==> config.mk <==
export PLATFORM = asap7
export DESIGN_NAME = reg_cmd_ctrl
export DESIGN_NICKNAME = d
export VERILOG_FILES = /design/src/rtl/reg_cmd_ctrl.sv
export SDC_FILE = /design/constraint.sdc
export NUM_CORES = 1
export LEC_CHECK = 0
export BUFFER_PORTS_ARGS = -buffer_cell BUFx2_ASAP7_75t_R
export CAP_MARGIN = 20
export CORE_ASPECT_RATIO = 2
export CORE_MARGIN = 3
export CORE_UTILIZATION = 60
export CORNER = BC
export CTS_BUF_LIST = BUFx8_ASAP7_75t_R
export CTS_CLUSTER_SIZE = 16
export DETAILED_ROUTE_END_ITERATION = 10
export PLACE_DENSITY = 0.94
export SLEW_MARGIN = 20
export SYNTH_ARGS = -nofsm -noshare
export SYNTH_HDL_FRONTEND = slang
export SYNTH_SLANG_ARGS = --single-unit
==> constraint.sdc <==
# times in ps, capacitances in fF
create_clock -name CLK -period 470 [get_ports CLK]
set_clock_uncertainty 5 [all_clocks]
set_input_delay 47 -clock CLK [delete_from_list [all_inputs] [get_ports CLK]]
set_output_delay 47 -clock CLK [all_outputs]
set_load 1 [all_outputs]
==> src/rtl/reg_cmd_ctrl.sv <==
// reg_cmd_ctrl: turns the UART byte stream into register-file commands.
//   Write frame: WR_CMD, address, data  -> one-cycle RF_WrEn
//   Read frame : RD_CMD, address        -> one-cycle RF_RdEn, then the
//                returned byte is pushed once into the TX FIFO.
// Ports:
//   CLK, RST (async, active-low)
//   RX_P_DATA / RX_D_VLD / RX_ERR         : received byte stream
//   RF_WrEn / RF_RdEn / RF_Address /
//   RF_WrData / RF_RdData / RF_RdData_Valid: register-file side
//   FIFO_WR_DATA / FIFO_WR_INC / FIFO_FULL : TX FIFO write port
//   BUSY     : FSM not idle
//   CMD_DROP : one-cycle pulse per discarded byte or aborted frame
// All outputs come straight from flops.
module reg_cmd_ctrl #(
  parameter int                    DATA_WIDTH    = 8,
  parameter int                    ADDRESS_WIDTH = 4,
  parameter logic [DATA_WIDTH-1:0] WR_CMD        = 8'hAA,
  parameter logic [DATA_WIDTH-1:0] RD_CMD        = 8'hBB
) (
  input  logic                     CLK,
  input  logic                     RST,
  input  logic [DATA_WIDTH-1:0]    RX_P_DATA,
  input  logic                     RX_D_VLD,
  input  logic                     RX_ERR,
  output logic                     RF_WrEn,
  output logic                     RF_RdEn,
  output logic [ADDRESS_WIDTH-1:0] RF_Address,
  output logic [DATA_WIDTH-1:0]    RF_WrData,
  input  logic [DATA_WIDTH-1:0]    RF_RdData,
  input  logic                     RF_RdData_Valid,
  output logic [DATA_WIDTH-1:0]    FIFO_WR_DATA,
  output logic                     FIFO_WR_INC,
  input  logic                     FIFO_FULL,
  output logic                     BUSY,
  output logic                     CMD_DROP
);

  typedef enum logic [2:0] {
    IDLE     = 3'd0,
    WR_ADDR  = 3'd1,
    WR_DATA  = 3'd2,
    WR_ISSUE = 3'd3,
    RD_ADDR  = 3'd4,
    RD_ISSUE = 3'd5,
    RD_WAIT  = 3'd6,
    TX_SEND  = 3'd7
  } state_t;

  state_t                   state_r, state_s;
  logic [ADDRESS_WIDTH-1:0] addr_hold_r, addr_hold_s;
  logic [ADDRESS_WIDTH-1:0] rf_addr_r, rf_addr_s;
  logic [DATA_WIDTH-1:0]    rf_wrdata_r, rf_wrdata_s;
  logic [DATA_WIDTH-1:0]    fifo_data_r, fifo_data_s;
  logic                     rf_wren_r, rf_wren_s;
  logic                     rf_rden_r, rf_rden_s;
  logic                     fifo_inc_r, fifo_inc_s;
  logic                     busy_r, busy_s;
  logic                     drop_r, drop_s;

  // Next-state and next-output logic; outputs are computed one cycle ahead
  // so that every strobe lands in the cycle its state is entered.
  always_comb begin
    state_s     = state_r;
    addr_hold_s = addr_hold_r;
    rf_addr_s   = rf_addr_r;
    rf_wrdata_s = rf_wrdata_r;
    fifo_data_s = fifo_data_r;
    rf_wren_s   = 1'b0;
    rf_rden_s   = 1'b0;
    fifo_inc_s  = 1'b0;
    drop_s      = 1'b0;

    if (RX_D_VLD && RX_ERR) begin
      // A corrupted byte kills whatever frame was being assembled.
      state_s = IDLE;
      drop_s  = 1'b1;
    end else begin
      case (state_r)
        IDLE: begin
          if (RX_D_VLD) begin
            if (RX_P_DATA == WR_CMD) begin
              state_s = WR_ADDR;
            end else if (RX_P_DATA == RD_CMD) begin
              state_s = RD_ADDR;
            end else begin
              drop_s = 1'b1;
            end
          end else begin
            state_s = IDLE;
          end
        end
        WR_ADDR: begin
          if (RX_D_VLD) begin
            addr_hold_s = RX_P_DATA[ADDRESS_WIDTH-1:0];
            state_s     = WR_DATA;
          end else begin
            state_s = WR_ADDR;
          end
        end
        WR_DATA: begin
          // Address/data outputs only move when a command is issued, so an
          // aborted frame leaves the register-file bus untouched.
          if (RX_D_VLD) begin
            rf_addr_s   = addr_hold_r;
            rf_wrdata_s = RX_P_DATA;
            rf_wren_s   = 1'b1;
            state_s     = WR_ISSUE;
          end else begin
            state_s = WR_DATA;
          end
        end
        WR_ISSUE: begin
          drop_s  = RX_D_VLD;
          state_s = IDLE;
        end
        RD_ADDR: begin
          if (RX_D_VLD) begin
            rf_addr_s = RX_P_DATA[ADDRESS_WIDTH-1:0];
            rf_rden_s = 1'b1;
            state_s   = RD_ISSUE;
          end else begin
            state_s = RD_ADDR;
          end
        end
        RD_ISSUE: begin
          drop_s  = RX_D_VLD;
          state_s = RD_WAIT;
        end
        RD_WAIT: begin
          drop_s = RX_D_VLD;
          if (RF_RdData_Valid) begin
            fifo_data_s = RF_RdData;
            fifo_inc_s  = ~FIFO_FULL;
            state_s     = TX_SEND;
          end else begin
            state_s = RD_WAIT;
          end
        end
        TX_SEND: begin
          // fifo_inc_r high means the push is on the port this cycle.
          drop_s = RX_D_VLD;
          if (fifo_inc_r) begin
            state_s = IDLE;
          end else if (!FIFO_FULL) begin
            fifo_inc_s = 1'b1;
          end else begin
            state_s = TX_SEND;
          end
        end
        default: begin
          state_s = IDLE;
        end
      endcase
    end

    busy_s = (state_s != IDLE);
  end

  // State and output registers.
  always_ff @(posedge CLK or negedge RST) begin
    if (!RST) begin
      state_r     <= IDLE;
      addr_hold_r <= {ADDRESS_WIDTH{1'b0}};
      rf_addr_r   <= {ADDRESS_WIDTH{1'b0}};
      rf_wrdata_r <= {DATA_WIDTH{1'b0}};
      fifo_data_r <= {DATA_WIDTH{1'b0}};
      rf_wren_r   <= 1'b0;
      rf_rden_r   <= 1'b0;
      fifo_inc_r  <= 1'b0;
      busy_r      <= 1'b0;
      drop_r      <= 1'b0;
    end else begin
      state_r     <= state_s;
      addr_hold_r <= addr_hold_s;
      rf_addr_r   <= rf_addr_s;
      rf_wrdata_r <= rf_wrdata_s;
      fifo_data_r <= fifo_data_s;
      rf_wren_r   <= rf_wren_s;
      rf_rden_r   <= rf_rden_s;
      fifo_inc_r  <= fifo_inc_s;
      busy_r      <= busy_s;
      drop_r      <= drop_s;
    end
  end

  assign RF_WrEn      = rf_wren_r;
  assign RF_RdEn      = rf_rden_r;
  assign RF_Address   = rf_addr_r;
  assign RF_WrData    = rf_wrdata_r;
  assign FIFO_WR_DATA = fifo_data_r;
  assign FIFO_WR_INC  = fifo_inc_r;
  assign BUSY         = busy_r;
  assign CMD_DROP     = drop_r;

endmodule

==> results of run 1 <==
-- power groups by stage --
| stage | Sequential [W] | Combinational (W) | Clock [W] |
|---|---|---|---|
| final | 0.000147 | 0.000115 | 0.0000848 |
| after global routing | 0.000148 | 0.000122 | 0.0000872 |
| after CTS | 0.000147 | 0.000117 | 0.0000847 |
| after detailed placement | 0.000149 | 0.000116 | 0 |
| after global placement | 0.000148 | 0.000114 | 0 |
| after floorplan | 0.000141 | 0.0000878 | 0 |
-- final cells by class --
type / instances / area [µm²] / area share, %
flip-flops and latches: 32 / 12.1 / 39.2
tie cells: 32 / 1.40 / 4.52
multi-input cells: 93 / 9.40 / 30.4
repair buffers: 46 / 3.35 / 10.8
inverters: 41 / 1.81 / 5.84
clock inverters: 2 / 0.102 / 0.330
well taps: 64 / 1.87 / 6.03
clock buffers: 5 / 0.875 / 2.83
-- per-stage QoR --
stage / total power (W) / worst slack (ps) / hold WS (ps)
final: 0.000347 / 235 / 20.0
after global placement: 0.000262 / 241 / 34.3
after CTS: 0.000348 / 236 / 19.6
after global routing: 0.000357 / 226 / 19.0
after floorplan: 0.000229 / 292 / 25.1
after detailed placement: 0.000265 / 239 / 34.6
-- registers in the layout (all words and copies together) (netlist names) --
signal / flops
BUSY: 1
CMD_DROP: 1
FIFO_WR_DATA: 8
FIFO_WR_INC: 1
RF_Address: 4
RF_RdEn: 1
RF_WrData: 8
RF_WrEn: 1
addr_hold_r: 4
state_r: 3
-- critical path, delay by kind of cell (launching register included) --
family | cells | cell delay [ps]
DFF | 1 | 74
and+or+nand+nor | 2 | 78
AOI/OAI and AO/OA | 1 | 28
buffers and inverters | 1 | 33
-- per-layer routing --
| metal | track usage [%] | vias up |
|---|---|---|
| M7 | 0 | - |
| M6 | 0 | 0 |
| M5 | 1.83 | 0 |
| M4 | 2.74 | 27 |
| M3 | 9.73 | 140 |
| M2 | 7.13 | 947 |
| M1 | - | 681 |
-- cell usage in the layout (no fill, tap or decap), types with 4 or more instances in the layout --
master	count
NOR2x1	13
NAND2x1	9
AOI21x1	4
INVx1	41
OR5x1	4
BUFx8	5
OR3x1	6
DFFASRHQNx1	32
AO21x1	13
OA21x2	10
OA211x2	5
AND2x2	5
BUFx2	46
TIEHIx1	32
-- worst paths after layout --
path                                        end  slack [ps]  cells after the start
worst max-delay path            FIFO_WR_DATA[7]         235                      4
worst min-delay path            FIFO_WR_DATA[4]          20                      2
min in group asynchronous        addr_hold_r[1]          22                      1
worst max register to register  FIFO_WR_DATA[7]         235                      4
worst min register to register    RF_Address[1]          35                      1
max in group asynchronous          RF_WrData[4]         415                      1
-- cell families after synthesis --
group	Yosys count	share of synthesized area (%)
and+or+nand+nor	52	20.2
xor gates and xnor gates	1	0.657
DFF	32	49.7
AOI/OAI and AO/OA	40	17.7
other	1	0.179
buffers and inverters	50	11.6
==> results.tsv, run 1 <==
stage	metric	value	unit
power_and_ir_drop	Leak	15.5	nW
clocking	H-tree levels	2	
power_and_ir_drop	P_sw	0.000108	W
floorplanning	die area	158	µm²
floorplanning	Die W	10.5	µm
placed_design	I/O Buffers	46	
timing	fmax	4260	MHz
worst_setup_path	CP arrival	251	ps
worst_setup_path	max incr delay on CP	74	ps
logic_synthesis	sequential share of the synthesized area	49.7	%
power_and_ir_drop	clock power share	24.4	%
worst_setup_path	CP Launch Point	state_r[2]	
floorplanning	Rows	32	
power_and_ir_drop	power share of the sequential group	42.4	%
worst_setup_path	crit end category	flop	
clocking	post-CTS resize count	0	
power_and_ir_drop	peak supply drop	3.38	mV
detailed_routing	initial drt markers	72	
timing	Slew HR	66.5	%
clocking	Clock Sinks	32	
worst_setup_path	CP Data Required Time	487	ps
cells_and_area	final core utilization	79.9	%
clocking	# Post-CTS Setup Buffers	0	
worst_setup_path	crit path kind	flop to flop	
detailed_routing	DR DRC count	0	
detailed_routing	M4 WL	80	µm
cells_and_area	nets@finish	273	
cells_and_area	Area growth syn-to-layout	26.8	%
cells_and_area	Fill cells	186	
worst_setup_path	Critical-path top delay cell	DFFASRHQNx1	
cells_and_area	ANT cells	0	
placed_design	placed inst area	30.0	µm²
global_routing	global-route wire length before repair	873	µm
worst_hold_path	Hold Path Class	input port to flop	
detailed_routing	wl on M2	156	µm
logic_synthesis	Syn Std Cell Area	24.4	µm²
timing	endpoints failing hold	0	
detailed_routing	final WL	573	µm
worst_setup_path	Reg-to-Reg Start	state_r[2]	
worst_setup_path	sequence of cells on the critical path	INVx1, AND2x4, AND4x1, OA21x2	
clocking	total CTS buffers	5	
timing	Worst Max-Slew Pin Slew	107	ps
logic_synthesis	Avg Cell Area, Syn	0.139	µm²
global_routing	largest net degree at the start of global routing	33	
floorplanning	core area	38.7	µm²
logic_synthesis	top cells by count, synth	40 x INVx1, 32 x DFFASRHQNx1, 13 x AO21x1, 13 x NOR2x1, 10 x OA21x2	
timing	RSZ-0062 raised after global routing	false	
cells_and_area	final non-filler cell total	315	
detailed_routing	wire per inst	1.82	µm
detailed_routing	First-pass DRT Iterations	4	
detailed_routing	uppermost layer routed	M5	
logic_synthesis	area leader, netlist	DFFASRHQNx1	
timing	period utilisation layout	50.0	%
run_status	outcome	completed	
logic_synthesis	synth top area cells	DFFASRHQNx1 50%, INVx1 7.2%, AO21x1 4.7%	
global_routing	vias in the first global route	1744	
logic_synthesis	post-synthesis register bit count	32	
cells_and_area	share of cells above drive strength 1	33.9	%
worst_setup_path	crit start category	flop	
worst_hold_path	hold wc startpoint	RF_RdData[4]	
detailed_routing	via count	1795	
global_routing	total grt overflow	0	
floorplanning	Top Ports	47	
timing	setup violators final	0	
clocking	CTS tree	done	
clocking	worst skew pair latency	35	ps
power_and_ir_drop	Comb pwr share	33.2	%
detailed_routing	routed vias/inst	5.70	
clocking	clk buf depth	2	
timing	Final Max Slew Viols	0	
power_and_ir_drop	Sw Ratio	31.3	%
power_and_ir_drop	Power Internal	0.000238	W
timing	TNS Setup	0	ps
placed_design	# placed instances	308	
placed_design	post-DP HPWL	473	µm
detailed_routing	antenna-violating nets left	0	
placed_design	GPL Wtd Cong	0.546	
flow_run	Max Cap Viol	0	
logic_synthesis	most common cell in the netlist	INVx1	
logic_synthesis	Syn Inst Count	176	
worst_setup_path	CP max FO	15	
detailed_routing	M3 wire length	309	µm
power_and_ir_drop	Pwr per Cell Area	11200	nW/µm²
logic_synthesis	total number of yosys warnings	1	
clocking	CTS root buf	BUFx8	
logic_synthesis	post-synthesis cell type count	33	
logic_synthesis	ys flop type	DFFASRHQNx1	
global_routing	GRT Util Overall	4.41	%
floorplanning	die height	15.0	µm
floorplanning	initial core utilization	63.0	%
cells_and_area	post-route cell area	30.9	µm²
logic_synthesis	fraction of registers with async set/reset	100	%
timing	fin crit period	235	ps
clocking	CTS clock-pin slew for the worst setup and hold paths	11	ps
logic_synthesis	Synth top area share	49.7	%
clocking	Hold-fix buffers, CTS	0	
Power figures use the tool's default switching activity.
==> run 2: changes to the inputs <==
--- a/config.mk
+++ b/config.mk
@@ -5,16 +5,17 @@
 export SDC_FILE = /design/constraint.sdc
 export NUM_CORES = 1
 export LEC_CHECK = 0
+export ABC_AREA = 1
 export BUFFER_PORTS_ARGS = -buffer_cell BUFx2_ASAP7_75t_R
 export CAP_MARGIN = 20
 export CORE_ASPECT_RATIO = 2
 export CORE_MARGIN = 3
-export CORE_UTILIZATION = 60
+export CORE_UTILIZATION = 56
 export CORNER = BC
 export CTS_BUF_LIST = BUFx8_ASAP7_75t_R
 export CTS_CLUSTER_SIZE = 16
 export DETAILED_ROUTE_END_ITERATION = 10
-export PLACE_DENSITY = 0.94
+export PLACE_DENSITY = 0.88
 export SLEW_MARGIN = 20
 export SYNTH_ARGS = -nofsm -noshare
 export SYNTH_HDL_FRONTEND = slang
==> constraint.sdc (replaced) <==
# times in ps, capacitances in fF
create_clock -name CLK -period 230 [get_ports CLK]
set_clock_uncertainty 5 [all_clocks]
set_input_delay 23 -clock CLK [delete_from_list [all_inputs] [get_ports CLK]]
set_output_delay 23 -clock CLK [all_outputs]
set_load 1 [all_outputs]
==> results.tsv, run 2 <==
stage	metric	value	unit
run_status	outcome	finished, violations left	
run_status	failing checks	hold timing	
cells_and_area	share of cells above drive strength 1	30.9	%
floorplanning	Top Ports	47	
placed_design	GPL Wtd Cong	0.485	
global_routing	vias in the first global route	1765	
detailed_routing	wire per inst	1.51	µm
placed_design	post-DP HPWL	433	µm
detailed_routing	wl on M2	158	µm
power_and_ir_drop	Leak	16.6	nW
timing	fin crit period	195	ps
clocking	CTS tree	done	
worst_setup_path	Critical-path top delay cell	DFFASRHQNx1	
worst_hold_path	Hold Path Class	input port to asynchronous set/reset pin	
timing	period utilisation layout	84.7	%
detailed_routing	final WL	523	µm
floorplanning	die area	168	µm²
worst_setup_path	Reg-to-Reg Start	state_r[1]	
worst_setup_path	worst setup path endpoint	RF_Address[2]	
timing	setup violators final	0	
timing	Slew HR	68.1	%
logic_synthesis	most common cell in the netlist	INVx1	
floorplanning	initial core utilization	58.8	%
cells_and_area	post-route cell area	33.4	µm²
worst_setup_path	CP max FO	10	
detailed_routing	initial drt markers	50	
global_routing	GRT Util Overall	3.90	%
cells_and_area	commonest non-fill, non-tap cell in the layout	BUFx2	
worst_setup_path	crit start category	flop	
cells_and_area	ANT cells	0	
worst_setup_path	CP arrival	220	ps
placed_design	I/O Buffers	46	
floorplanning	Die W	10.8	µm
worst_setup_path	Reg-to-Reg End	RF_Address[2]	
logic_synthesis	ys flop type	DFFASRHQNx1	
power_and_ir_drop	Pwr per Cell Area	24700	nW/µm²
detailed_routing	First-pass DRT Iterations	2	
worst_setup_path	sequence of cells on the critical path	NAND2x2, NOR2x2, OAI21x1, NOR2x2, NAND2x1, OAI21x1	
logic_synthesis	total number of yosys warnings	1	
worst_setup_path	CP Data Required Time	255	ps
clocking	CTS clock-pin slew for the worst setup and hold paths	11	ps
clocking	CTS root buf	BUFx8	
cells_and_area	most frequent cells in the layout	59 x BUFx2, 34 x INVx1, 32 x DFFASRHQNx1, 32 x TIEHIx1, 27 x NAND2x1	
timing	Hold Slack	-0.759	ps
detailed_routing	routed vias/inst	5.09	
timing	Worst Max-Slew Pin Slew	102	ps
logic_synthesis	Syn Inst Count	186	
logic_synthesis	fraction of registers with async set/reset	100	%
logic_synthesis	top cells by count, synth	34 x INVx1, 32 x DFFASRHQNx1, 27 x NAND2x1, 23 x NOR2x1, 20 x AO21x1	
detailed_routing	M3 wire length	266	µm
cells_and_area	Area growth syn-to-layout	30.4	%
placed_design	placed inst area	31.2	µm²
timing	fmax	5130	MHz
logic_synthesis	sequential share of the synthesized area	47.3	%
power_and_ir_drop	peak supply drop	10.5	mV
detailed_routing	via count	1761	
logic_synthesis	synth top area cells	DFFASRHQNx1 47%, NAND2x1 9.2%, NOR2x1 7.8%	
global_routing	total grt overflow	0	
worst_setup_path	crit path kind	flop to flop	
worst_setup_path	crit end category	flop	
detailed_routing	M4 WL	68	µm
clocking	H-tree levels	2	
floorplanning	core area	43.6	µm²
flow_run	Max Cap Viol	0	
cells_and_area	Multi-input gate area	10.5	µm²
clocking	# Post-CTS Setup Buffers	0	
global_routing	largest net degree at the start of global routing	33	
logic_synthesis	Syn Std Cell Area	25.6	µm²
worst_setup_path	max incr delay on CP	63	ps
logic_synthesis	Avg Cell Area, Syn	0.138	µm²
worst_setup_path	R2R setup slack	35	ps
logic_synthesis	Synth top area share	47.3	%
clocking	worst skew pair latency	35	ps
clocking	clk buf depth	2	
cells_and_area	Fill cells	226	
worst_setup_path	CP Launch Point	state_r[1]	
detailed_routing	DR DRC count	0	
clocking	total CTS buffers	5	
worst_setup_path	FF-to-FF path depth	6	
logic_synthesis	post-synthesis cell type count	22	
logic_synthesis	post-synthesis register bit count	32	
detailed_routing	antenna-violating nets left	0	
cells_and_area	register area	12.1	µm²
global_routing	global-route wire length before repair	851	µm
timing	RSZ-0062 raised after global routing	false	
clocking	Clock Sinks	32	
timing	TNS Setup	0	ps
cells_and_area	nets@finish	299	
floorplanning	die height	15.6	µm
floorplanning	Rows	34	
logic_synthesis	area leader, netlist	DFFASRHQNx1	
timing	endpoints failing hold	1	
timing	Final Max Slew Viols	0	
==> run 2: per-stage QoR <==
stage	hold WS, ps	utilization [%]	instances	setup WS, ps	total power (W)
finish	-0.759	76.6	346	35.2	0.000825
global placement	33.1	71.5	325	42.5	0.000613
detailed placement	33.4	71.5	325	37.6	0.000616
CTS	0.533	76.6	346	35.9	0.000834
floorplan	1.10	-	217	53.5	0.000532
global route	0.105	76.6	346	27.0	0.000859
==> run 2: power breakdown <==
part / switching (W) / internal [W]
combinational: 0.000127 / 0.000147
sequential: 0.0000546 / 0.000284
clock: 0.0000735 / 0.000139
total: 0.000255 / 0.000570
==> run 2: worst min-delay path by stage <==
stage / start / endpoint / slack (ps) / cells after the start
global placement: RF_Address[2] / RF_Address[2] / 33 / 1
global route: RX_P_DATA[2] / RF_WrData[2] / 0.1 / 2
CTS: RX_P_DATA[2] / addr_hold_r[2] / 0.5 / 2
detailed placement: RF_Address[2] / RF_Address[2] / 33 / 1
finish: RST / FIFO_WR_DATA[5] / -0.8 / 1
floorplan: RST / BUSY / 1 / 0
==> run 2: worst max-delay path: cells and delay by family (launching register included) <==
kind	cells	cell delay [ps]
AO/OA/AOI/OAI	2	35
flip-flops	1	63
AND/OR/NAND/NOR	4	83
==> run 2: cells by family (layout without fill, tap and decap cells) <==
group           after synthesis  after routing  synth area share, %
compound gates               43             43                 16.8
buf+inv                      44            105                 11.5
flops                        32             32                 47.3
other cells                   1             32                0.171
simple gates                 66             66                 24.2
==> run 2: layer usage <==
| layer | up-vias | global-route usage (%) | share of wire (%) |
|---|---|---|---|
| M7 | - | 0 | 0 |
| M4 | 29 | 2.45 | 13 |
| M6 | 0 | 0 | 0 |
| M1 | 717 | - | - |
| M5 | 0 | 1.73 | 5.7 |
| M2 | 920 | 6.71 | 30 |
| M3 | 95 | 8.10 | 51 |
==> run 2: timing repair <==
action / 4_1_cts / 5_1_grt
endpoints found under the hold margin: 14 / 0
hold buffers: 13 / 0
gates resized for setup: 0 / 0
==> run 2: area by class of cell <==
type / count / area share [%]
clock buffers: 7 / 3.66
clock inverters: 1 / 0.218
inverters: 36 / 4.88
multi-input cells: 109 / 31.4
flip-flops and latches: 32 / 36.3
well taps: 68 / 5.93
tie cells: 32 / 4.19
repair buffers: 61 / 13.4
==> run 3: changes to the inputs <==
==> constraint.sdc (replaced) <==
# times in ps, capacitances in fF
create_clock -name CLK -period 203 [get_ports CLK]
set_clock_uncertainty 5 [all_clocks]
set_input_delay 20.3 -clock CLK [delete_from_list [all_inputs] [get_ports CLK]]
set_output_delay 20.3 -clock CLK [all_outputs]
set_load 1 [all_outputs]
==> results.tsv, run 3 (synthesized netlist as in run 2, its figures left out) <==
stage	metric	value	unit
flow_run	Max Cap Viol	0	
worst_setup_path	CP max FO	8	
timing	setup violators final	0	
clocking	# Post-CTS Setup Buffers	0	
clocking	H-tree levels	2	
placed_design	GPL Wtd Cong	0.477	
cells_and_area	commonest non-fill, non-tap cell in the layout	BUFx2	
floorplanning	Top Ports	47	
clocking	Clock Sinks	32	
clocking	clk buf depth	2	
worst_hold_path	Hold Path Class	input port to flop	
detailed_routing	antenna-violating nets left	0	
global_routing	GRT Util Overall	3.91	%
power_and_ir_drop	Leak	16.7	nW
detailed_routing	First-pass DRT Iterations	2	
timing	Final Max Slew Viols	0	
timing	Worst Max-Slew Pin Slew	102	ps
cells_and_area	Area growth syn-to-layout	31.2	%
clocking	worst skew pair latency	35	ps
clocking	total CTS buffers	5	
cells_and_area	ANT cells	0	
timing	RSZ-0062 raised after global routing	false	
power_and_ir_drop	Pwr per Cell Area	26500	nW/µm²
worst_setup_path	crit end category	flop	
clocking	CTS tree	done	
placed_design	I/O Buffers	46	
global_routing	largest net degree at the start of global routing	33	
detailed_routing	routed vias/inst	5.04	
timing	fmax	5320	MHz
floorplanning	die area	168	µm²
timing	fin crit period	188	ps
worst_hold_path	Hold Path Depth	3	
floorplanning	core area	43.6	µm²
timing	TNS Setup	0	ps
floorplanning	die height	15.6	µm
detailed_routing	DR DRC count	0	
placed_design	dpl ws	18.5	ps
floorplanning	Die W	10.8	µm
worst_setup_path	CP Data Required Time	220	ps
worst_setup_path	Reg-to-Reg End	BUSY	
cells_and_area	nets@finish	306	
timing	Slew HR	68.0	%
worst_setup_path	Reg-to-Reg Start	state_r[2]	
placed_design	post-DP HPWL	434	µm
timing	endpoints failing hold	0	
floorplanning	Rows	34	
worst_setup_path	CP arrival	205	ps
worst_setup_path	FF-to-FF path depth	6	
timing	period utilisation layout	92.6	%
cells_and_area	most frequent cells in the layout	64 x BUFx2, 35 x INVx1, 32 x DFFASRHQNx1, 32 x TIEHIx1, 27 x NAND2x1	
power_and_ir_drop	peak supply drop	10.8	mV
clocking	post-CTS resize count	0	
detailed_routing	initial drt markers	37	
floorplanning	initial core utilization	58.8	%
worst_setup_path	crit path kind	flop to flop	
timing	post-route worst setup slack	15.1	ps
global_routing	global-route wire length before repair	839	µm
worst_hold_path	hold wc startpoint	RX_ERR	
worst_hold_path	Hold Path End	CMD_DROP	
detailed_routing	via count	1773	
clocking	CTS clock-pin slew for the worst setup and hold paths	10	ps
worst_setup_path	crit start category	flop	
detailed_routing	final WL	525	µm
cells_and_area	share of cells above drive strength 1	32.0	%
clocking	CTS root buf	BUFx8	
run_status	outcome	completed	
detailed_routing	wire per inst	1.49	µm
worst_setup_path	R2R setup slack	15	ps
global_routing	total grt overflow	0	
global_routing	vias in the first global route	1653	
==> run 3: cell count changes in the layout (fill, tap and decap cells not counted) <==
cell and change:
INVx1 +1, INVx3 -1, BUFx3 +2, BUFx2 +5, BUFx8 -2, INVx2 +1
==> run 3: cell type report <==
type                            count  area [µm²]
Timing Repair Buffer               68        5.02
Sequential cell                    32        12.1
Tie cell                           32        1.40
Clock inverter                      2       0.102
Inverter                           36        1.63
Clock buffer                        5       0.875
Fill cell                         225        9.97
Tap cell                           68        1.98
Multi-Input combinational cell    109        10.5
==> run 3: power breakdown <==
part / switching (W) / internal, W
combinational: 0.000146 / 0.000169
clock: 0.0000790 / 0.000114
sequential: 0.0000604 / 0.000322
==> run 3: repair_timing <==
item                                   CTS  global route
hold buffers                            18             0
setup endpoints to repair                0             0
endpoints found under the hold margin   38             0
==> run 3: critical path, stage by stage (launching register included) <==
cell and delay [ps]:
DFFASRHQNx1 64, INVx1 33, NOR2x1 20, NAND2x1 14
OAI21x1 15, AOI21x1 11, NAND2x1 10
==> run 3: routing by layer <==
layer	vias up	track usage [%]	wire [µm]	share of wire (%)
M7	-	0	0	0
M6	0	0	0	0
M3	93	7.83	262	50
M5	0	2.01	37	7.0
M4	34	2.70	67	13
M1	730	-	-	-
M2	916	6.63	158	30
==> run 3: worst max path at each step <==
stage                from  slack, ps  cells after the start             to
5_1_grt        state_r[2]          6                      6           BUSY
6_report       state_r[2]         15                      6           BUSY
4_1_cts        state_r[2]         17                      6           BUSY
2_1_floorplan  state_r[0]         26                      6  RF_Address[0]
3_3_place_gp   state_r[1]         21                      6  RF_Address[2]
3_5_place_dp   state_r[2]         18                      6           BUSY
==> run 3: per-stage QoR <==
stage	instances	power [W]	util, %	hold slack [ps]	instance area, µm²
4_1_cts	352	0.000900	77.1	1.64	33.7
5_1_grt	352	0.000929	77.1	2.25	33.7
2_1_floorplan	217	0.000603	-	-1.60	27.0
6_report	352	0.000891	77.1	3.09	33.7
3_5_place_dp	327	0.000700	71.9	31.6	31.4
3_3_place_gp	327	0.000696	71.9	31.1	31.4
